==> src/rtl/rv_pkg.sv <==
// Shared RV32/RV64 decode constants and the multiply/divide FSM state type.
// Imported by the M-extension unit, the ALU control and the hazard unit.
//   OPCODE_ARITHMETIC : major opcode of register-register ALU ops
//   FUNCT7_MULDIV     : funct7 selecting the M extension
//   F3_*              : funct3 encodings of the eight M ops
//   md_state_t        : muldiv_unit FSM states
package rv_pkg;

    localparam logic [6:0] OPCODE_ARITHMETIC = 7'b0110011;
    localparam logic [6:0] FUNCT7_MULDIV     = 7'b0000001;

    localparam logic [2:0] F3_MUL    = 3'b000;
    localparam logic [2:0] F3_MULH   = 3'b001;
    localparam logic [2:0] F3_MULHSU = 3'b010;
    localparam logic [2:0] F3_MULHU  = 3'b011;
    localparam logic [2:0] F3_DIV    = 3'b100;
    localparam logic [2:0] F3_DIVU   = 3'b101;
    localparam logic [2:0] F3_REM    = 3'b110;
    localparam logic [2:0] F3_REMU   = 3'b111;

    typedef enum logic [1:0] {
        IDLE = 2'd0,
        CALC = 2'd1,
        FIX  = 2'd2,
        DONE = 2'd3
    } md_state_t;

endpackage

==> src/rtl/muldiv_unit_if.sv <==
// Request/response bundle between EX-stage control and muldiv_unit.
//   inst, rs1_data, rs2_data, in_valid, flush : request side (master drives)
//   in_ready                                  : unit can accept (unit drives)
//   result, illegal, out_valid                : response (unit drives)
//   out_ready                                 : consumer takes result (master drives)
interface muldiv_unit_if #(
    parameter int XLEN = 32
);
    logic [31:0]     inst;
    logic [XLEN-1:0] rs1_data;
    logic [XLEN-1:0] rs2_data;
    logic            in_valid;
    logic            in_ready;
    logic            flush;
    logic [XLEN-1:0] result;
    logic            illegal;
    logic            out_valid;
    logic            out_ready;

    modport master (
        output inst, rs1_data, rs2_data, in_valid, flush, out_ready,
        input  in_ready, result, illegal, out_valid
    );

    modport slave (
        input  inst, rs1_data, rs2_data, in_valid, flush, out_ready,
        output in_ready, result, illegal, out_valid
    );
endinterface

==> src/rtl/muldiv_decode.sv <==
// Combinational decode of an instruction word for the M extension.
//   inst      : raw 32-bit instruction
//   is_m      : opcode/funct7 select an M op
//   is_div    : DIV/DIVU/REM/REMU
//   is_rem    : REM/REMU (remainder selected instead of quotient)
//   signed_a  : rs1 is treated as two's complement
//   signed_b  : rs2 is treated as two's complement
//   high_half : MULH/MULHSU/MULHU return the upper product half
module muldiv_decode
    import rv_pkg::*;
(
    input  logic [31:0] inst,
    output logic        is_m,
    output logic        is_div,
    output logic        is_rem,
    output logic        signed_a,
    output logic        signed_b,
    output logic        high_half
);
    logic [2:0] funct3;
    logic       unused_fields;

    assign funct3        = inst[14:12];
    // Register specifiers are irrelevant to the operation itself.
    assign unused_fields = ^{inst[24:15], inst[11:7]};

    always_comb begin
        is_m      = (inst[6:0] == OPCODE_ARITHMETIC) && (inst[31:25] == FUNCT7_MULDIV);
        is_div    = funct3[2];
        is_rem    = funct3[2] & funct3[1];
        signed_a  = 1'b0;
        signed_b  = 1'b0;
        high_half = 1'b0;
        case (funct3)
            F3_MULH: begin
                signed_a  = 1'b1;
                signed_b  = 1'b1;
                high_half = 1'b1;
            end
            F3_MULHSU: begin
                signed_a  = 1'b1;
                high_half = 1'b1;
            end
            F3_MULHU: high_half = 1'b1;
            F3_DIV, F3_REM: begin
                signed_a = 1'b1;
                signed_b = 1'b1;
            end
            default: ;
        endcase
    end
endmodule

==> src/rtl/muldiv_unit.sv <==
// Iterative RV32M/RV64M multiply/divide unit for the EX stage.
// Shift-add multiply or restoring divide on operand magnitudes, one bit per
// cycle over XLEN cycles, followed by a sign-fix cycle.
//   clk, reset : clock, synchronous active-high reset
//   bus        : muldiv_unit_if slave (request, in_ready, flush, response)
module muldiv_unit
    import rv_pkg::*;
#(
    parameter int XLEN  = 32,
    parameter int CNT_W = $clog2(XLEN) + 1
) (
    input  logic          clk,
    input  logic          reset,
    muldiv_unit_if.slave  bus
);
    localparam logic [XLEN-1:0] MOST_NEG = {1'b1, {(XLEN-1){1'b0}}};

    function automatic logic [XLEN-1:0] neg_x(input logic neg, input logic [XLEN-1:0] v);
        return neg ? (~v + 1'b1) : v;
    endfunction

    function automatic logic [2*XLEN-1:0] neg_p(input logic neg, input logic [2*XLEN-1:0] v);
        return neg ? (~v + 1'b1) : v;
    endfunction

    md_state_t        state, state_nxt;
    logic [CNT_W-1:0] counter;
    logic [XLEN-1:0]  result_q;
    logic             illegal_q;

    // Working registers: hi = accumulator / partial remainder,
    // lo = multiplier being shifted out / quotient being shifted in.
    logic [XLEN-1:0]  hi, lo, opb;
    logic             op_div, op_rem, op_high, neg_res;

    logic dec_m, dec_div, dec_rem, dec_sa, dec_sb, dec_high;

    muldiv_decode u_decode (
        .inst      (bus.inst),
        .is_m      (dec_m),
        .is_div    (dec_div),
        .is_rem    (dec_rem),
        .signed_a  (dec_sa),
        .signed_b  (dec_sb),
        .high_half (dec_high)
    );

    logic            accept, sign_a, sign_b, div_zero, overflow, special;
    logic [XLEN-1:0] abs_a, abs_b, special_res;

    // Flush blocks a request presented in the same cycle.
    assign accept   = bus.in_valid && (state == IDLE) && !bus.flush;
    assign sign_a   = dec_sa & bus.rs1_data[XLEN-1];
    assign sign_b   = dec_sb & bus.rs2_data[XLEN-1];
    assign abs_a    = neg_x(sign_a, bus.rs1_data);
    assign abs_b    = neg_x(sign_b, bus.rs2_data);
    assign div_zero = dec_div && (bus.rs2_data == '0);
    assign overflow = dec_div && dec_sa && (bus.rs1_data == MOST_NEG) && (bus.rs2_data == '1);
    assign special  = !dec_m || div_zero || overflow;

    always_comb begin
        special_res = '0;
        if (!dec_m)
            special_res = '0;
        else if (div_zero)
            special_res = dec_rem ? bus.rs1_data : '1;
        else if (overflow)
            special_res = dec_rem ? '0 : bus.rs1_data;
    end

    // One iteration step of each algorithm.
    logic [XLEN:0]     mul_sum, div_shift, div_diff;
    logic [2*XLEN-1:0] prod_fix;
    logic [XLEN-1:0]   div_fix, fix_value;

    assign mul_sum   = {1'b0, hi} + (lo[0] ? {1'b0, opb} : '0);
    assign div_shift = {hi, lo[XLEN-1]};
    assign div_diff  = div_shift - {1'b0, opb};

    assign prod_fix  = neg_p(neg_res, {hi, lo});
    assign div_fix   = neg_x(neg_res, op_rem ? hi : lo);
    assign fix_value = op_div  ? div_fix :
                       op_high ? prod_fix[2*XLEN-1:XLEN] : prod_fix[XLEN-1:0];

    always_ff @(posedge clk) begin
        if (reset)
            state <= IDLE;
        else
            state <= state_nxt;
    end

    always_comb begin
        state_nxt = state;
        case (state)
            IDLE: if (accept) state_nxt = special ? DONE : CALC;
            CALC: begin
                if (bus.flush)
                    state_nxt = IDLE;
                else if (counter == CNT_W'(1))
                    state_nxt = FIX;
            end
            FIX:  state_nxt = bus.flush ? IDLE : DONE;
            DONE: if (bus.flush || bus.out_ready) state_nxt = IDLE;
            default: state_nxt = IDLE;
        endcase
    end

    always_ff @(posedge clk) begin
        if (reset) begin
            counter   <= '0;
            result_q  <= '0;
            illegal_q <= 1'b0;
        end else begin
            if (accept && !special)
                counter <= CNT_W'(XLEN);
            else if (state == CALC)
                counter <= counter - 1'b1;

            if (accept && special) begin
                result_q  <= special_res;
                illegal_q <= !dec_m;
            end else if ((state == FIX) && !bus.flush) begin
                result_q  <= fix_value;
                illegal_q <= 1'b0;
            end
        end
    end

    always_ff @(posedge clk) begin
        if (accept) begin
            hi      <= '0;
            lo      <= abs_a;
            opb     <= abs_b;
            op_div  <= dec_div;
            op_rem  <= dec_rem;
            op_high <= dec_high;
            // Remainder follows the dividend; product and quotient follow sign(A)^sign(B).
            neg_res <= dec_rem ? sign_a : (sign_a ^ sign_b);
        end else if (state == CALC) begin
            if (op_div) begin
                hi <= div_diff[XLEN] ? div_shift[XLEN-1:0] : div_diff[XLEN-1:0];
                lo <= {lo[XLEN-2:0], ~div_diff[XLEN]};
            end else begin
                hi <= mul_sum[XLEN:1];
                lo <= {mul_sum[0], lo[XLEN-1:1]};
            end
        end
    end

    assign bus.in_ready  = (state == IDLE);
    assign bus.out_valid = (state == DONE);
    assign bus.result    = result_q;
    assign bus.illegal   = illegal_q;

endmodule

==> src/flat_wrapper.sv <==
// flat-port wrapper written by rule: the top's interface ports become plain ports
module muldiv_unit_flat import rv_pkg::*;
#(
    parameter int XLEN  = 32,
    parameter int CNT_W = $clog2(XLEN) + 1
)
  (clk, reset, bus_inst, bus_rs1_data, bus_rs2_data, bus_in_valid, bus_flush, bus_out_ready, bus_in_ready, bus_result, bus_illegal, bus_out_valid);
  muldiv_unit_if #(.XLEN(XLEN)) bus_i ();
  input  logic clk;
  input  logic reset;
  input wire logic [$bits(bus_i.inst)-1:0] bus_inst;
  input wire logic [$bits(bus_i.rs1_data)-1:0] bus_rs1_data;
  input wire logic [$bits(bus_i.rs2_data)-1:0] bus_rs2_data;
  input wire logic [$bits(bus_i.in_valid)-1:0] bus_in_valid;
  input wire logic [$bits(bus_i.flush)-1:0] bus_flush;
  input wire logic [$bits(bus_i.out_ready)-1:0] bus_out_ready;
  output wire logic [$bits(bus_i.in_ready)-1:0] bus_in_ready;
  output wire logic [$bits(bus_i.result)-1:0] bus_result;
  output wire logic [$bits(bus_i.illegal)-1:0] bus_illegal;
  output wire logic [$bits(bus_i.out_valid)-1:0] bus_out_valid;
  assign bus_i.inst = bus_inst;
  assign bus_i.rs1_data = bus_rs1_data;
  assign bus_i.rs2_data = bus_rs2_data;
  assign bus_i.in_valid = bus_in_valid;
  assign bus_i.flush = bus_flush;
  assign bus_i.out_ready = bus_out_ready;
  assign bus_in_ready = bus_i.in_ready;
  assign bus_result = bus_i.result;
  assign bus_illegal = bus_i.illegal;
  assign bus_out_valid = bus_i.out_valid;
  muldiv_unit #(.XLEN(XLEN), .CNT_W(CNT_W)) u_core (.clk(clk), .reset(reset), .bus(bus_i));
endmodule
==> config.mk <==
export PLATFORM = asap7
export DESIGN_NAME = muldiv_unit_flat
export DESIGN_NICKNAME = d
export VERILOG_FILES = /design/src/rtl/rv_pkg.sv /design/src/rtl/muldiv_unit_if.sv /design/src/rtl/muldiv_decode.sv /design/src/rtl/muldiv_unit.sv /design/src/flat_wrapper.sv
export SDC_FILE = /design/constraint.sdc
export NUM_CORES = 1
export LEC_CHECK = 0
export BUFFER_PORTS_ARGS = -buffer_cell BUFx2_ASAP7_75t_R
export CAP_MARGIN = 20
export CORE_AREA = 1 1 22.4 22.6
export CORNER = WC
export CTS_BUF_LIST = BUFx8_ASAP7_75t_R
export CTS_CLUSTER_DIAMETER = 20
export DETAILED_ROUTE_END_ITERATION = 12
export DIE_AREA = 0 0 23.4 23.6
export PLACE_DENSITY = 0.81
export SLEW_MARGIN = 5
export SYNTH_ARGS = -nofsm -noshare
export SYNTH_HDL_FRONTEND = slang
export SYNTH_SLANG_ARGS = --single-unit
==> constraint.sdc <==
# times in ps, capacitances in fF
create_clock -name clk -period 2760 [get_ports clk]
set_clock_uncertainty 5 [all_clocks]
set_input_delay 276 -clock clk [delete_from_list [all_inputs] [get_ports clk]]
set_output_delay 276 -clock clk [all_outputs]
set_load 1 [all_outputs]
==> asap7_excerpts/config.mk <==
# Some lines of asap7/config.mk
# The design's config.mk overrides what is set with ?=.
export DONT_USE_CELLS          = *x1p*_ASAP7* *xp*_ASAP7*
export DONT_USE_CELLS          += SDF* ICG*
export IO_PLACER_H             ?= M4
export IO_PLACER_V             ?= M5
export MIN_ROUTING_LAYER       ?= M2
export MIN_CLK_ROUTING_LAYER   ?= M4
export MAX_ROUTING_LAYER       ?= M7
==> asap7_excerpts/tech.lef <==
# Some lines of asap7/lef/asap7_tech_1x_201209.lef
LAYER M1
  TYPE ROUTING ;
  DIRECTION VERTICAL ;
  PITCH 0.036 ;
  WIDTH 0.018 ;
END M1
LAYER M2
  TYPE ROUTING ;
  DIRECTION HORIZONTAL ;
  WIDTH 0.018 ;
  PITCH 0.045 0.036 ;
END M2
LAYER M3
  TYPE ROUTING ;
  DIRECTION VERTICAL ;
  PITCH 0.036 ;
  WIDTH 0.018 ;
END M3
LAYER M4
  TYPE ROUTING ;
  DIRECTION HORIZONTAL ;
  PITCH 0.048 ;
  WIDTH 0.024 ;
END M4
LAYER M5
  TYPE ROUTING ;
  DIRECTION VERTICAL ;
  PITCH 0.048 ;
  WIDTH 0.024 ;
END M5
LAYER M6
  TYPE ROUTING ;
  DIRECTION HORIZONTAL ;
  PITCH 0.064 ;
  WIDTH 0.032 ;
END M6
LAYER M7
  TYPE ROUTING ;
  DIRECTION VERTICAL ;
  PITCH 0.064 ;
  WIDTH 0.032 ;
  TYPE ROUTING ;
  DIRECTION VERTICAL ;
END M7
# Some lines of asap7/lef/asap7sc7p5t_28_R_1x_220121a.lef
SITE asap7sc7p5t
  CLASS CORE ;
  SIZE 0.054 BY 0.270 ;
END asap7sc7p5t
==> asap7_excerpts/setRC.tcl <==
# Some lines of asap7/setRC.tcl
# Resistance in kohm and capacitance in fF, per um of wire. Final timing uses extracted values instead.
set_layer_rc -layer M2 -resistance 4.62311E-02 -capacitance 1.84542E-01
set_layer_rc -layer M3 -resistance 3.63251E-02 -capacitance 1.53955E-01
set_layer_rc -layer M4 -resistance 2.03083E-02 -capacitance 1.89434E-01
set_layer_rc -layer M5 -resistance 1.93005E-02 -capacitance 1.71593E-01
set_layer_rc -layer M6 -resistance 1.18619E-02 -capacitance 1.76146E-01
set_layer_rc -layer M7 -resistance 1.25311E-02 -capacitance 1.47030E-01
set_wire_rc -signal -resistance 3.23151E-02 -capacitance 1.73323E-01
set_wire_rc -clock -resistance 5.13971E-02 -capacitance 1.44549E-01
==> asap7_excerpts/cells.lib <==
/* Excerpt of the cell library that the flow read, with its values unchanged. Cells: for some kinds
   of gate, the type with the most total area after synthesis of the first run. Some cells of the
   worst setup path after layout of the first run are included. Some of that path's arcs have their
   delay table, in full. Where several tables fit an arc's edges, the slowest sets its delay; tables
   that set no delay on this path are left out. The other tables are samples, cut to their first
   index points. All files have the units and conditions of the first. Other cells, attributes and
   tables are omitted. */
/* asap7/lib/NLDM/asap7sc7p5t_AO_RVT_SS_nldm_211120.lib.gz */
library (asap7sc7p5t_AO_RVT_SS_nldm_211120) {
  delay_model : table_lookup;
  capacitive_load_unit (1,ff);
  leakage_power_unit : "1pW";
  time_unit : "1ps";
  voltage_unit : "1V";
  nom_temperature : 100;
  nom_voltage : 0.63;
  operating_conditions (PVT_0P63V_100C) {
    process : 1;
    temperature : 100;
    voltage : 0.63;
  }
  lu_table_template (delay_template_7x7_x1) {
    variable_1 : input_net_transition;
    variable_2 : total_output_net_capacitance;
  }
  cell (AO21x1_ASAP7_75t_R) {
    area : 0.08748;
    leakage_power () {
      value : 1595.57;
    }
    pin (Y) {
      direction : output;
      function : "(A1 * A2) + (B)";
      max_capacitance : 46.08;
    }
    pin (A1) {
      direction : input;
      capacitance : 0.514506;
      rise_capacitance : 0.514506;
      fall_capacitance : 0.50706;
    }
    pin (A2) {
      direction : input;
      capacitance : 0.528252;
      rise_capacitance : 0.528014;
      fall_capacitance : 0.528252;
    }
    pin (B) {
      direction : input;
      capacitance : 0.529141;
      rise_capacitance : 0.525341;
      fall_capacitance : 0.529141;
    }
  }
  cell (AO221x1_ASAP7_75t_R) {
    area : 0.1458;
    pin (Y) {
      direction : output;
      function : "(A1 * A2) + (B1 * B2) + (C)";
      max_capacitance : 46.08;
      timing () {
        related_pin : "A2";
        timing_sense : positive_unate;
        timing_type : combinational;
        when : "(A1 * B1 * !B2 * !C)";
        cell_fall (delay_template_7x7_x1) {
          index_1 ("5, 10, 20, 40, 80, 160, 320");
          index_2 ("0.72, 1.44, 2.88, 5.76, 11.52, 23.04, 46.08");
          values ( \
            "44.5022, 50.027, 59.0745, 74.6195, 103.308, 159.303, 270.783", \
            "45.8792, 51.4081, 60.4842, 76.0376, 104.715, 160.711, 272.191", \
            "48.1024, 53.6493, 62.7112, 78.2668, 106.947, 162.947, 274.429", \
            "52.0013, 57.5661, 66.5606, 82.1265, 110.839, 166.836, 278.319", \
            "58.2585, 63.925, 73.0472, 88.6695, 117.442, 173.403, 284.912", \
            "66.6501, 72.6283, 82.2354, 98.2961, 127.351, 183.498, 294.924", \
            "77.2779, 83.8175, 94.0576, 110.72, 140.178, 196.501, 308.126" \
          );
        }
      }
    }
    pin (A1) {
      direction : input;
      capacitance : 0.437155;
      rise_capacitance : 0.434319;
      fall_capacitance : 0.437155;
    }
    pin (A2) {
      direction : input;
      capacitance : 0.404668;
      rise_capacitance : 0.403759;
      fall_capacitance : 0.404668;
    }
    pin (B1) {
      direction : input;
      capacitance : 0.483656;
      rise_capacitance : 0.483545;
      fall_capacitance : 0.483656;
    }
    pin (B2) {
      direction : input;
      capacitance : 0.451061;
      rise_capacitance : 0.451061;
      fall_capacitance : 0.44697;
    }
    pin (C) {
      direction : input;
      capacitance : 0.447895;
      rise_capacitance : 0.443705;
      fall_capacitance : 0.447895;
    }
  }
}
/* asap7/lib/NLDM/asap7sc7p5t_SEQ_RVT_SS_nldm_220123.lib */
library (asap7sc7p5t_SEQ_RVT_SS_nldm_220123) {
  power_lut_template (passive_power_template_7x1) {
    variable_1 : input_transition_time;
  }
  cell (DFFHQNx1_ASAP7_75t_R) {
    area : 0.2916;
    leakage_power () {
      value : 3148.24;
    }
    pin (QN) {
      direction : output;
      function : "IQN";
      max_capacitance : 46.08;
    }
    pin (CLK) {
      direction : input;
      capacitance : 0.446638;
      rise_capacitance : 0.446567;
      fall_capacitance : 0.446638;
      internal_power () {
        when : "(!D * !QN)";
        fall_power (passive_power_template_7x1) {
          index_1 ("5, 10");
          values ( \
            "0.451302, 0.449199" \
          );
        }
      }
    }
    pin (D) {
      direction : input;
      capacitance : 0.524726;
      rise_capacitance : 0.524726;
      fall_capacitance : 0.518657;
    }
    ff (IQN,IQNN) {
      clocked_on : "CLK";
      next_state : "!D";
    }
  }
}
/* asap7/lib/NLDM/asap7sc7p5t_SIMPLE_RVT_SS_nldm_211120.lib.gz */
library (asap7sc7p5t_SIMPLE_RVT_SS_nldm_211120) {
  lu_table_template (delay_template_7x7_x1) {
    variable_1 : input_net_transition;
    variable_2 : total_output_net_capacitance;
  }
  cell (AND2x2_ASAP7_75t_R) {
    area : 0.08748;
    leakage_power () {
      value : 2258.46;
    }
    pin (Y) {
      direction : output;
      function : "(A * B)";
      max_capacitance : 92.16;
    }
    pin (A) {
      direction : input;
      capacitance : 0.447496;
      rise_capacitance : 0.447496;
      fall_capacitance : 0.437154;
    }
    pin (B) {
      direction : input;
      capacitance : 0.490388;
      rise_capacitance : 0.489888;
      fall_capacitance : 0.490388;
    }
  }
  cell (NOR2x2_ASAP7_75t_R) {
    area : 0.1458;
    pin (Y) {
      direction : output;
      function : "(!A * !B)";
      max_capacitance : 92.16;
      timing () {
        related_pin : "B";
        timing_sense : negative_unate;
        timing_type : combinational;
        cell_rise (delay_template_7x7_x1) {
          index_1 ("5, 10, 20, 40, 80, 160, 320");
          index_2 ("1.44, 2.88, 5.76, 11.52, 23.04, 46.08, 92.16");
          values ( \
            "12.3459, 17.1051, 26.3921, 44.7847, 81.5403, 154.86, 301.297", \
            "13.7736, 18.5848, 27.926, 46.3576, 82.9721, 156.307, 302.844", \
            "16.6781, 21.4803, 30.8185, 49.2726, 85.8668, 159.17, 305.61", \
            "20.7427, 27.0768, 37.1449, 55.6709, 92.3044, 165.312, 311.849", \
            "25.6614, 34.1829, 47.7069, 68.4338, 105.231, 178.364, 324.004", \
            "31.064, 42.6619, 60.8391, 88.4123, 131.155, 204.422, 350.074", \
            "36.9558, 51.8464, 76.2493, 112.993, 170.197, 256.391, 402.976" \
          );
        }
      }
    }
    pin (A) {
      direction : input;
      capacitance : 1.81013;
      rise_capacitance : 1.75854;
      fall_capacitance : 1.81013;
    }
    pin (B) {
      direction : input;
      capacitance : 1.92722;
      rise_capacitance : 1.92722;
      fall_capacitance : 1.9247;
    }
  }
  cell (XNOR2x2_ASAP7_75t_R) {
    area : 0.16038;
    leakage_power () {
      value : 3279.96;
    }
    pin (Y) {
      direction : output;
      function : "(A * B) + (!A * !B)";
      max_capacitance : 92.16;
    }
    pin (A) {
      direction : input;
      capacitance : 0.902191;
      rise_capacitance : 0.901377;
      fall_capacitance : 0.902191;
    }
    pin (B) {
      direction : input;
      capacitance : 0.858791;
      rise_capacitance : 0.858791;
      fall_capacitance : 0.773648;
    }
  }
}
After elaboration in Yosys (flattened, before gate mapping)
Index checks and enable logic that the tools add are counted.
{"block": "word_totals", "output_inout_bits": 35, "mem_bits_ro": 0, "register_bits": 141, "latchBits": 0, "mem_count": 0, "mem_bits_rw": 0, "input_bits": 101, "word_cells": 105}
{"block": "op_classes", "n_div": 0, "n_addsub": 7, "n_eq_ne": 16, "shifts": 0, "n_bitwise": 9, "n_mul": 0, "n_mux": 35, "order_cmp": 0, "n_reduce_logical": 26}
{"op": "32-bit 2-to-1 mux", "count": 19}
{"op": "32-bit by 1-bit adder with 32-bit output, second input constant", "count": 3}
{"op": "32-bit inverter", "count": 3}
{"op": "64-bit by 1-bit adder with 64-bit output, second input constant", "count": 1}
{"op": "32-bit equality test, second input constant", "count": 2}
{"op": "64-bit 2-to-1 mux", "count": 1}
{"op": "64-bit inverter", "count": 1}
{"op": "32-bit by 33-bit adder with 33-bit output", "count": 1}
{"op": "33-bit by 32-bit subtractor with 33-bit output", "count": 1}
{"op": "32-bit logical NOT", "count": 1}
{"op": "2-bit 2-to-1 mux", "count": 6}
{"op": "6-bit 2-to-1 mux", "count": 2}
{"op": "1-bit logical AND", "count": 10}
{"op": "2-bit one-hot mux with 4 select lines", "count": 1}
{"op": "7-bit by 1-bit equality test with 1-bit output, second input constant", "count": 1}
{"op": "7-bit by 6-bit equality test with 1-bit output, second input constant", "count": 1}
{"op": "3-bit by 2-bit equality test with 1-bit output, second input constant", "count": 2}
{"op": "3-bit equality test, second input constant", "count": 2}
{"op": "6-bit by 1-bit equality test with 1-bit output, second input constant", "count": 1}
{"op": "1-bit 2-to-1 mux", "count": 6}
{"op": "2-bit nonzero test", "count": 3}
{"op": "3-bit OR reduction", "count": 2}
{"op": "6-bit by 1-bit subtractor with 6-bit output, second input constant", "count": 1}
{"op": "2-bit equality test, second input constant", "count": 2}
{"op": "13 further kinds", "count": 20}

Longest topological paths before layout
Gate-level depths: netlist of the first run.
{"block": "depth", "word_depth": 10, "depth_mapped": 20, "mapped_depth_nobuf": 13}

Cells and area by module
A second synthesis of the first run with hierarchy kept.
{"block": "unflattened", "cells_unflattened": 2366, "area_unflattened_um2": 266.697}
{"mod": "muldiv_unit", "area_per_inst_um2": 265.152, "seq_area_each_um2": 41.116, "n_inst": 1, "cells_per_inst": 2348}
{"mod": "muldiv_decode", "area_per_inst_um2": 1.545, "seq_area_each_um2": 0.000, "n_inst": 1, "cells_per_inst": 18}

Worst setup path before layout of the first run
OpenSTA, ideal clock, no wires.
{"block": "synth_path", "path_kind": "flip-flop to flip-flop", "startpoint": "register u_core.lo[0]", "endpoint": "register u_core.hi[29]", "arrival_ps": 993.1, "required_ps": 2726.2, "period_less_slack_ps": 1026.9, "setup_ps": 28.8, "stages_incl_launch_ff": 21, "path_buffers": 7, "slack_ps": 1733.1, "path_cell_list": "DFFHQNx1 -> BUFx2 -> BUFx2 -> BUFx2 -> BUFx2 -> BUFx2 -> BUFx2 -> BUFx2 -> OR2x2 -> FAx1 -> INVx1 -> OR4x1 -> OA21x2 -> AO31x2 -> AO211x2 -> OAI22x1 -> AO222x2 -> AO22x1 -> AO21x1 -> AND3x1 -> OA31x2"}
{"block": "synth_between", "elab_chain_len": 3}
{"item": "from (decl)", "line": "muldiv_unit.sv:33", "source": "logic [XLEN-1:0] hi, lo, opb;"}
{"item": "from (signal assigned)", "line": "muldiv_unit.sv:132", "source": "lo <= abs_a;"}
{"item": "from (signal assigned)", "line": "muldiv_unit.sv:142", "source": "lo <= {lo[XLEN-2:0], ~div_diff[XLEN]};"}
{"item": "from (signal assigned)", "line": "muldiv_unit.sv:145", "source": "lo <= {mul_sum[0], lo[XLEN-1:1]};"}
{"item": "32-bit 2-to-1 mux", "line": "muldiv_unit.sv:76", "source": "assign mul_sum = {1'b0, hi} + (lo[0] ? {1'b0, opb} : '0);"}
{"item": "32-bit by 33-bit adder with 33-bit output", "line": "muldiv_unit.sv:76"}
{"item": "32-bit 2-to-1 mux", "line": "muldiv_unit.sv:140", "source": "if (op_div) begin"}
{"item": "to (signal assigned)", "line": "muldiv_unit.sv:141", "source": "hi <= div_diff[XLEN] ? div_shift[XLEN-1:0] : div_diff[XLEN-1:0];"}
{"item": "to (signal assigned)", "line": "muldiv_unit.sv:144", "source": "hi <= mul_sum[XLEN:1];"}
{"item": "to (decl)", "line": "muldiv_unit.sv:33"}
No other way between the ends.
A chain may end at the register's enable or synchronous reset.

Final worst setup path of the first run
{"block": "layout_path", "startpoint": "input port bus_rs2_data[3]", "endpoint": "register u_core.result_q[4] (netlist: u_core.bus.result[4])"}
{"block": "layout_between", "elab_chain_len": 6, "elab_cells_between_ends": 12, "cone_classes": "eq/ne (1); mux (4); reduce/logical (7)"}
{"item": "from (decl)", "line": "flat_wrapper.sv:13", "source": "input wire logic [$bits(bus_i.rs2_data)-1:0] bus_rs2_data;"}
{"item": "32-bit equality test or 32-bit logical NOT (tied branches)", "line": "muldiv_unit.sv:58, muldiv_unit.sv:57"}
{"item": "1-bit logical AND (on tied branches)", "line": "muldiv_unit.sv:58, muldiv_unit.sv:57"}
{"item": "32-bit 2-to-1 mux or 1-bit logical OR (tied branches)", "line": "muldiv_unit.sv:67, muldiv_unit.sv:59"}
{"item": "32-bit 2-to-1 mux or 1-bit logical OR (tied branches)", "line": "muldiv_unit.sv:65, muldiv_unit.sv:59"}
{"item": "32-bit 2-to-1 mux or 1-bit logical AND (tied branches)", "line": "muldiv_unit.sv:63, muldiv_unit.sv:119"}
{"item": "32-bit 2-to-1 mux or 2-bit nonzero test (tied branches)"}
{"item": "to (signal assigned)", "line": "muldiv_unit.sv:120", "source": "result_q <= special_res;"}
{"item": "to (signal assigned)", "line": "muldiv_unit.sv:123", "source": "result_q <= fix_value;"}
{"item": "to (decl)", "line": "muldiv_unit.sv:28", "source": "logic [XLEN-1:0] result_q;"}
Parallel ways exist; a longest one is shown, timed or not.

The excerpt's cells in the synthesized netlist of the first run
{"cell": "DFFHQNx1", "count": 141, "total_area_um2": 41.116}
{"cell": "XNOR2x2", "count": 240, "total_area_um2": 38.491}
{"cell": "AO21x1", "count": 263, "total_area_um2": 23.007}
{"cell": "AND2x2", "count": 190, "total_area_um2": 16.621}
{"cell": "AO221x1", "count": 49, "total_area_um2": 7.144}
{"cell": "NOR2x2", "count": 1, "total_area_um2": 0.146}
{"cell": "other types (34)", "count": 1526, "total_area_um2": 144.575}
{"cell": "total", "count": 2410, "total_area_um2": 271.101}

Slew, load and delay along the final worst setup path of the first run
With extracted wires. A load is pins plus wire; the timer also models wire resistance, so a delay can differ from the table's value at that load.
{"block": "layout_launch", "path_kind": "input port to flip-flop", "input_arrival_ps": 276.0}
{"cell": "BUFx2", "pins": "A to Y", "edge_in_out": "fall to fall", "wire_delay_in_ps": 0.0, "in_slew_ps": 0.1, "fanout": 4, "load_fF": 4.19, "arc_delay_ps": 34.1}
{"cell": "OR5x1", "pins": "D to Y", "edge_in_out": "fall to fall", "wire_delay_in_ps": 0.5, "in_slew_ps": 29.4, "fanout": 3, "load_fF": 2.73, "arc_delay_ps": 91.2}
{"cell": "OR5x1", "pins": "D to Y", "edge_in_out": "fall to fall", "wire_delay_in_ps": 0.3, "in_slew_ps": 48.1, "fanout": 4, "load_fF": 3.11, "arc_delay_ps": 96.6}
{"cell": "OR5x1", "pins": "D to Y", "edge_in_out": "fall to fall", "wire_delay_in_ps": 0.4, "in_slew_ps": 52.2, "fanout": 3, "load_fF": 1.85, "arc_delay_ps": 87.9}
{"cell": "OR3x1", "pins": "C to Y", "edge_in_out": "fall to fall", "wire_delay_in_ps": 0.1, "in_slew_ps": 39.0, "fanout": 4, "load_fF": 3.21, "arc_delay_ps": 65.9}
{"cell": "OR4x1", "pins": "C to Y", "edge_in_out": "fall to fall", "wire_delay_in_ps": 0.1, "in_slew_ps": 44.3, "fanout": 4, "load_fF": 4.64, "arc_delay_ps": 88.6}
{"cell": "OA211x2", "pins": "C to Y", "edge_in_out": "fall to fall", "wire_delay_in_ps": 1.8, "in_slew_ps": 65.5, "fanout": 4, "load_fF": 3.73, "arc_delay_ps": 86.3}
{"cell": "NOR2x2", "pins": "B to Y", "edge_in_out": "fall to rise", "wire_delay_in_ps": 0.2, "in_slew_ps": 36.6, "fanout": 16, "load_fF": 13.19, "arc_delay_ps": 57.6}
{"cell": "NOR2x1", "pins": "A to Y", "edge_in_out": "rise to fall", "wire_delay_in_ps": 4.9, "in_slew_ps": 120.4, "fanout": 13, "load_fF": 11.13, "arc_delay_ps": 105.3}
{"cell": "BUFx2", "pins": "A to Y", "edge_in_out": "fall to fall", "wire_delay_in_ps": 0.7, "in_slew_ps": 140.2, "fanout": 17, "load_fF": 12.10, "arc_delay_ps": 89.2}
{"cell": "AO221x1", "pins": "A2 to Y", "edge_in_out": "fall to fall", "wire_delay_in_ps": 6.3, "in_slew_ps": 77.6, "fanout": 1, "load_fF": 0.79, "arc_delay_ps": 58.4}
{"cell": "INVx1", "pins": "A to Y", "edge_in_out": "fall to rise", "wire_delay_in_ps": 0.1, "in_slew_ps": 22.9, "fanout": 1, "load_fF": 0.66, "arc_delay_ps": 15.5}
{"block": "layout_capture", "arrival_ps": 1168.0, "required_ps": 2830.2, "slack_ps": 1662.2}

==> results of run 1 <==
sequential cells by signal, indices dropped and copies added, names as in the netlist:
register / flops
u_core.op_rem: 1
u_core.bus.result: 32
u_core.op_div: 1
u_core.bus.illegal: 1
u_core.opb: 32
u_core.counter: 6
u_core.state: 2
u_core.op_high: 1
u_core.hi: 32
u_core.neg_res: 1
u_core.lo: 32
cell families (layout without fill, tap and decap cells):
group	after synthesis	after routing	synth area share (%)
DFF	141	141	15.17
AOI/OAI and AO/OA	715	715	29.21
xor gates and xnor gates	274	274	16.21
and+or+nand+nor	835	835	28.37
adders and majority gates	44	44	2.184
buffers and inverters	401	358	8.852
stage by stage:
stage / util [%] / instances / instance area (um2) / worst slack, ps
after global routing: 60.58 / 2525 / 275.6 / 1646
after CTS: 60.58 / 2525 / 275.6 / 1678
after global placement: 59.47 / 2493 / 270.6 / 1577
final: 60.58 / 2525 / 275.6 / 1662
after floorplan: - / 2410 / 271.1 / 1733
after detailed placement: 59.47 / 2493 / 270.6 / 1566
path summary, 6_finish.rpt:
check | start | slack [ps] | to
worst max-delay path | bus_rs2_data[3] | 1662 | u_core.bus.result[4]$_SDFFE_PP0P_
worst max register to register | u_core.hi[26]$_SDFFE_PP0P_ | 1789 | u_core.hi[5]$_SDFFE_PP0P_
worst min register to register | u_core.bus.result[19]$_SDFFE_PP0P_ | 81 | u_core.bus.result[19]$_SDFFE_PP0P_
worst min-delay path | u_core.bus.result[19]$_SDFFE_PP0P_ | 81 | u_core.bus.result[19]$_SDFFE_PP0P_
routing by layer:
metal	vias up	GRT usage [%]
M7	-	0
M3	1901	32.09
M4	184	3.633
M1	8369	-
M6	0	0
M2	12360	32.52
M5	2	3.667
layout make-up:
cell class / instances / area, um2
Clock inverter: 13 / 1.735
Inverter: 180 / 7.932
Timing Repair Buffer: 146 / 10.80
Sequential cell: 141 / 41.23
Fill cell: 2367 / 179.3
Multi-Input combinational cell: 1868 / 206.0
Clock buffer: 19 / 3.324
Tap cell: 158 / 4.607
synthesized netlist by cell type, types with 27 or more instances:
cell / number
NAND2x1: 117
OR2x2: 57
AOI21x1: 59
AND4x1: 51
BUFx2: 220
OR3x1: 108
AO221x1: 49
NOR2x1: 79
AND5x1: 27
OR4x1: 47
AO21x1: 263
INVx1: 180
OAI21x1: 35
AND3x1: 124
XNOR2x2: 240
AND2x2: 190
OA21x2: 150
DFFHQNx1: 141
OA211x2: 67
XOR2x2: 34
MAJx2: 42
power groups by stage:
| stage | Combinational, mW | Sequential (mW) | Clock (mW) |
|---|---|---|---|
| floorplan | 0.303 | 0.0792 | 0 |
| global placement | 0.296 | 0.113 | 0 |
| detailed placement | 0.300 | 0.113 | 0 |
| CTS | 0.300 | 0.112 | 0.0425 |
| global route | 0.314 | 0.114 | 0.0442 |
| finish | 0.304 | 0.113 | 0.0423 |
critical path: cells and delay by family:
family	cells	cell delay, ps
AOI/OAI and AO/OA	2	145
and+or+nand+nor	7	593
buffers and inverters	3	139
==> impl_metrics.toml, run 1 <==
[die]
dieArea_um2 = 552.2
die_w_um = 23.40
rows = 79
die_y_um = 23.60
start_util_pct = 59.59
core_um2 = 455.0
io_pins = 136

[power_and_ir_drop]
pwr-share-clk_pct = 9.2
comb_power_share_pct = 66.2
power_density_mw_per_mm2 = 1666
p_switching_mw = 0.1919
p_seq_share_pct = 24.6
intPower_mw = 0.2643
finalPower_mw = 0.4593
p_leak_nw = 3115
vdd_ir_drop_max_mv = 0.9189
swShare_pct = 41.77

[cts]
ctsResizeCount = 0
clkSinkCount = 141
path_clk_slew_ps = 26
cts_htree_levels = 4
cts_tree = "done"
root_buffer = "BUFx8"
cts_setup_buffers = 0
hold_buffers = 0
cts.path.max_buffers = 2
cts_buffers = 17
clock_latency_ps = 102

[sta]
whs_ps = 80.86
setup_viol_count_final = 0
period_share_pct = 39.78
tightest_slew_ps = 268.6
hold_viol_final = 0
fin_crit_ps = 1098
relSlewSlack_pct = 16.05
grt_setup_unrepaired = "no"
setup-tns-final_ps = 0
max_freq_ghz = 0.9109
drv_slew = 0

[route]
wirelength_um = 7047
wl_per_cell_um = 2.791
drt_iter0_markers = 629
drc = 0
firstDrtPassIters = 4
wl_m4_um = 913
drt-m2-wl_um = 2321
vias = 22816
wl_m3_um = 3597
vias_per_cell = 9.036
ant_nets = 0

[synth]
ys_ff_latch = 141
ys_warn_count = 1
synthesis.area_um2 = 271.1
synthArstFlopShare_pct = 0
avgSynthCellArea_um2 = 0.1125
yosysUniqueCellTypes = 40
synth.yosys.seq_area_share_pct = 15.17
syn_nets = 2513
synth_top_area_cell = "DFFHQNx1"
synth.area.top_cells = "DFFHQNx1, XNOR2x2, AO21x1"
syn_inst = 2410
ys_dominant_reg_cell = "DFFHQNx1"
yosys.area.top_type_share_pct = 15.17

[placed_design]
dpl.hpwl_um = 5283
portBuffers = 120
gp_congestion = 0.6287

[setup_path]
critPathKind = "in2reg"
cp_cell_sequence = "BUFx2 -> OR5x1 -> OR5x1 -> OR5x1 -> OR3x1 -> OR4x1 -> OA211x2 -> NOR2x2 -> NOR2x1 -> BUFx2 -> AO221x1 -> INVx1"
crit_slowest_cell = "NOR2x1"
r2r_cells = 12
cp.required_ps = 2830
crit_path_end_kind = "flip-flop"
crit_arrival_ps = 1168
start_kind = "primary input"
worstPathMaxFanout = 17
timing.critical_path.mode_cell = "OR5x1"
slowest_delay_ps = 105

[flow_run]
cap_violations = 0

[layout]
layout-drive-gt1-share_pct = 42.25
area_growth_syn_to_layout_pct = 1.667
final_cell_mix = "AO21x1, XNOR2x2, AND2x2"
fin_nets = 2457
final_common_cell = "AO21x1"
diodes = 0

[global_route]
track_usage_pct = 14.88
grt_start_max_net_pins = 71
grt-ovfl-total = 0
grt_pass1_wl_um = 10600
grt_pass1_vias = 20124

[status]
outcome = "complete, no violations"

[worst_hold_path]
hp-class = "reg2reg"
min_path_cells = 1
Note: power is estimated with default switching activity, not from simulation.
==> inputs of run 2 (changes only) <==
CORE_AREA = 1 1 23 23.2   (was 1 1 22.4 22.6)
DIE_AREA = 0 0 24 24.2   (was 0 0 23.4 23.6)
clock period = 1000 ps   (was 2760 ps; I/O delays follow)
==> impl_metrics.toml, run 2 (synthesized netlist as in run 1, its figures left out) <==
[status]
outcome = "complete, no violations"

[global_route]
grt-ovfl-total = 0
track_usage_pct = 14.47
grt_start_max_net_pins = 77
grt_pass1_wl_um = 10810
grt_pass1_vias = 20335

[placed_design]
dpl.hpwl_um = 5469
gp_congestion = 0.6384
place_ws_ps = 57.08
portBuffers = 120

[layout]
fin_nets = 2480
final_cell_mix = "AO21x1, XNOR2x2, AND2x2"
area_growth_syn_to_layout_pct = 2.345
final_common_cell = "AO21x1"
final_util_pct = 57.87
diodes = 0
n_fill_cell = 2487
layout-drive-gt1-share_pct = 42.76

[cts]
hold_buffers = 0
clock_latency_ps = 101
cts.path.max_buffers = 2
path_clk_slew_ps = 28
cts_setup_buffers = 0
cts_buffers = 17
clkSinkCount = 141
cts_tree = "done"
root_buffer = "BUFx8"
ctsResizeCount = 0
cts_htree_levels = 4

[setup_path]
rr_endpoint = "u_core.hi[26]$_SDFFE_PP0P_"
cp-endpoint = "u_core.hi[26]$_SDFFE_PP0P_"
cp.required_ps = 1086
worstPathMaxFanout = 36
crit_path_end_kind = "flip-flop"
crit_arrival_ps = 974
start_kind = "flip-flop"
critPathKind = "reg2reg"
reg2reg_slack_ps = 111
r2r_cells = 13
critical_path.startpoint = "u_core.lo[0]$_DFFE_PP_"
reg2reg_from = "u_core.lo[0]$_DFFE_PP_"

[sta]
postLayoutSetupSlackWorst_ps = 111.1
whs_ps = 39.42
grt_setup_unrepaired = "no"
setup_viol_count_final = 0
hold_viol_final = 0
relSlewSlack_pct = 20.45
tightest_slew_ps = 254.6
drv_slew = 0
setup-tns-final_ps = 0
period_share_pct = 88.89
fin_crit_ps = 888.9
max_freq_ghz = 1.125

[route]
top_layer_used = "M7"
ant_nets = 0
firstDrtPassIters = 6
wirelength_um = 7212
wl_m4_um = 993
wl_per_cell_um = 2.826
drt-m2-wl_um = 2339
drc = 0
drt_iter0_markers = 643
vias = 23069
wl_m3_um = 3627
vias_per_cell = 9.040

[power_and_ir_drop]
vdd_ir_drop_max_mv = 2.525
power_density_mw_per_mm2 = 4560
p_leak_nw = 3142

[die]
rows = 81
io_pins = 136
core_um2 = 479.5
die_y_um = 24.20
dieArea_um2 = 580.8
start_util_pct = 56.54
die_w_um = 24

[worst_hold_path]
min_path_cells = 3
hp-class = "in2reg"

[flow_run]
cap_violations = 0
run 2: area by class of cell:
cell class / instances / area (um2) / area share, %
well taps: 162 / 4.724 / 1.703
inverters: 180 / 7.932 / 2.859
flip-flops and latches: 141 / 41.23 / 14.86
clock buffers: 17 / 2.974 / 1.072
clock inverters: 15 / 1.852 / 0.6674
multi-input cells: 1868 / 206.0 / 74.24
repair buffers: 169 / 12.76 / 4.598
run 2: routing by layer:
metal  global-route usage [%]  up-vias
M6                          0        4
M5                      3.182       10
M4                      4.022      242
M2                      31.64    12351
M1                          -     8415
M3                      30.99     2047
M7                     0.2121        -
run 2: power by group:
part	switching (mW)	internal, mW
clock	0.0618	0.0519
combinational	0.375	0.484
sequential	0.0987	0.191
run 2: how the worst min path moves through the flow:
| stage | startpoint | end | slack, ps |
|---|---|---|---|
| after floorplan | u_core.bus.result[19]$_SDFFE_PP0P_ | u_core.bus.result[19]$_SDFFE_PP0P_ | 77 |
| after global placement | u_core.bus.result[26]$_SDFFE_PP0P_ | u_core.bus.result[26]$_SDFFE_PP0P_ | 81 |
| after detailed placement | u_core.bus.result[19]$_SDFFE_PP0P_ | u_core.bus.result[19]$_SDFFE_PP0P_ | 81 |
| after CTS | bus_flush | u_core.state[0]$_SDFFE_PP0P_ | 37 |
| after global routing | bus_flush | u_core.state[0]$_SDFFE_PP0P_ | 38 |
| final | bus_flush | u_core.state[0]$_SDFFE_PP0P_ | 39 |
run 2: critical path, stage by stage, from the launching register on:
cell      delay, ps
DFFHQNx3        176
BUFx6f           74
BUFx5            81
NOR2x1           36
XNOR2x2          63
OR3x1            46
OA21x2           37
OR4x1            56
OA211x2          54
AND2x2           37
XNOR2x2          40
AO221x1          48
OR2x2            37
OA211x2          52
run 2: per-stage QoR:
stage | area [um2] | total power [mW] | std cells
floorplan | 271.2 | 1.050 | 2410
global route | 277.5 | 1.299 | 2552
global placement | 272.6 | 1.127 | 2520
finish | 277.5 | 1.265 | 2552
CTS | 277.5 | 1.249 | 2552
detailed placement | 272.6 | 1.139 | 2520
==> inputs of run 3 (changes only) <==
PLACE_DENSITY = unset   (was 0.81)
PLACE_DENSITY_LB_ADDON = 0.1   (was unset)
==> impl_metrics.toml, run 3 (synthesized netlist as in run 1, its figures left out) <==
[status]
outcome = "complete, no violations"

[cts]
hold_buffers = 0
clock_latency_ps = 106
cts_buffers = 17
root_buffer = "BUFx8"
path_clk_slew_ps = 29
cts_htree_levels = 4
cts.path.max_buffers = 2
cts_setup_buffers = 0
clkSinkCount = 141
ctsResizeCount = 0
cts_tree = "done"

[placed_design]
gp_congestion = 0.6306
dpl.hpwl_um = 5686
place_area_um2 = 273.7
portBuffers = 120
placedCellCount = 2534

[route]
wirelength_um = 7538
drt-m2-wl_um = 2756
wl_per_cell_um = 2.938
vias = 22976
ant_nets = 0
drt_iter0_markers = 613
vias_per_cell = 8.954
wl_m3_um = 3754
drc = 0
wl_m4_um = 824
firstDrtPassIters = 4

[flow_run]
cap_violations = 0

[setup_path]
worstPathMaxFanout = 28
crit_slowest_cell = "DFFHQNx3"
critPathKind = "reg2reg"
slowest_delay_ps = 172
r2r_cells = 11
crit_arrival_ps = 948
timing.critical_path.mode_cell = "AO32x1"
reg2reg_slack_ps = 115
crit_path_end_kind = "flip-flop"
cp.required_ps = 1063
start_kind = "flip-flop"
cp_cell_sequence = "BUFx3 -> OR5x1 -> AO33x2 -> AO21x1 -> AO32x1 -> AO221x1 -> OR4x1 -> OA211x2 -> XOR2x2 -> AO32x1 -> AOI211x1"

[sta]
tightest_slew_ps = 260.1
setup_viol_count_final = 0
period_share_pct = 88.52
max_freq_ghz = 1.130
hold_viol_final = 0
setup-tns-final_ps = 0
drv_slew = 0
fin_crit_ps = 885.2
grt_setup_unrepaired = "no"
relSlewSlack_pct = 18.73

[die]
io_pins = 136
die_y_um = 24.20
dieArea_um2 = 580.8
die_w_um = 24
start_util_pct = 56.54
rows = 81
core_um2 = 479.5

[layout]
layout-drive-gt1-share_pct = 43.14
n_fill_cell = 2745
diodes = 0
stdcell_area_um2 = 279.6
final_cell_mix = "AO21x1, XNOR2x2, AND2x2"
fin_nets = 2494
final_common_cell = "AO21x1"
instances_no_fill = 2566
area_growth_syn_to_layout_pct = 3.135

[global_route]
grt-ovfl-total = 0
m4_usage_pct = 3.910
grt_start_max_net_pins = 68
use_m3_pct = 31.66
track_usage_pct = 15.16
use_m2_pct = 34.59
grt_busiest_layer = "M2"
grt_pass1_wl_um = 11110
grt_pass1_vias = 19704

[power_and_ir_drop]
vdd_ir_drop_max_mv = 2.321
p_leak_nw = 3169
power_density_mw_per_mm2 = 4565

[worst_hold_path]
hp-class = "in2reg"
min_path_cells = 3
## run 3: routing by layer
metal	vias up	share of wire (%)
M3	1701	50
M4	150	11
M7	-	0
M5	4	2.7
M1	8444	-
M2	12677	37
M6	0	0
## run 3: power by group
part / switching [mW] / internal [mW]
combinational: 0.388 / 0.487
sequential: 0.0884 / 0.191
clock: 0.0643 / 0.0554
total: 0.540 / 0.733
## run 3: worst max-delay path: cells and delay by family, from the launching register on
kind	cells	cell delay [ps]
buffers and inverters	1	91
and+or+nand+nor	2	150
xor gates and xnor gates	1	45
DFF	1	172
AOI/OAI and AO/OA	7	370
## run 3: worst paths after layout
kind                                                    startpoint                                  to
worst max register to register              u_core.lo[0]$_DFFE_PP_          u_core.hi[24]$_SDFFE_PP0P_
worst max-delay path                        u_core.lo[0]$_DFFE_PP_          u_core.hi[24]$_SDFFE_PP0P_
worst min-delay path                                     bus_flush        u_core.state[0]$_SDFFE_PP0P_
worst min register to register  u_core.bus.result[21]$_SDFFE_PP0P_  u_core.bus.result[21]$_SDFFE_PP0P_
## run 3: cell type report
type	count	area, um2	share of cell area (%)
clock inverter	14	2.712	0.9699
tap	162	4.724	1.690
clock buffer	18	3.149	1.126
sequential	141	41.23	14.75
timing repair buffer	183	13.87	4.959
inverter	180	7.932	2.837
multi-input combinational	1868	206.0	73.67
## run 3: per-stage QoR
stage          power [mW]  worst slack, ps  util, %  hold slack, ps
6_report            1.276            114.8    58.31           32.21
5_1_grt             1.313            100.7    58.31           26.76
4_1_cts             1.265            135.2    58.31           28.73
3_5_place_dp        1.147            44.70    57.09           80.62
3_3_place_gp        1.140            55.10    57.09           80.53
2_1_floorplan       1.050            1.802        -           77.47
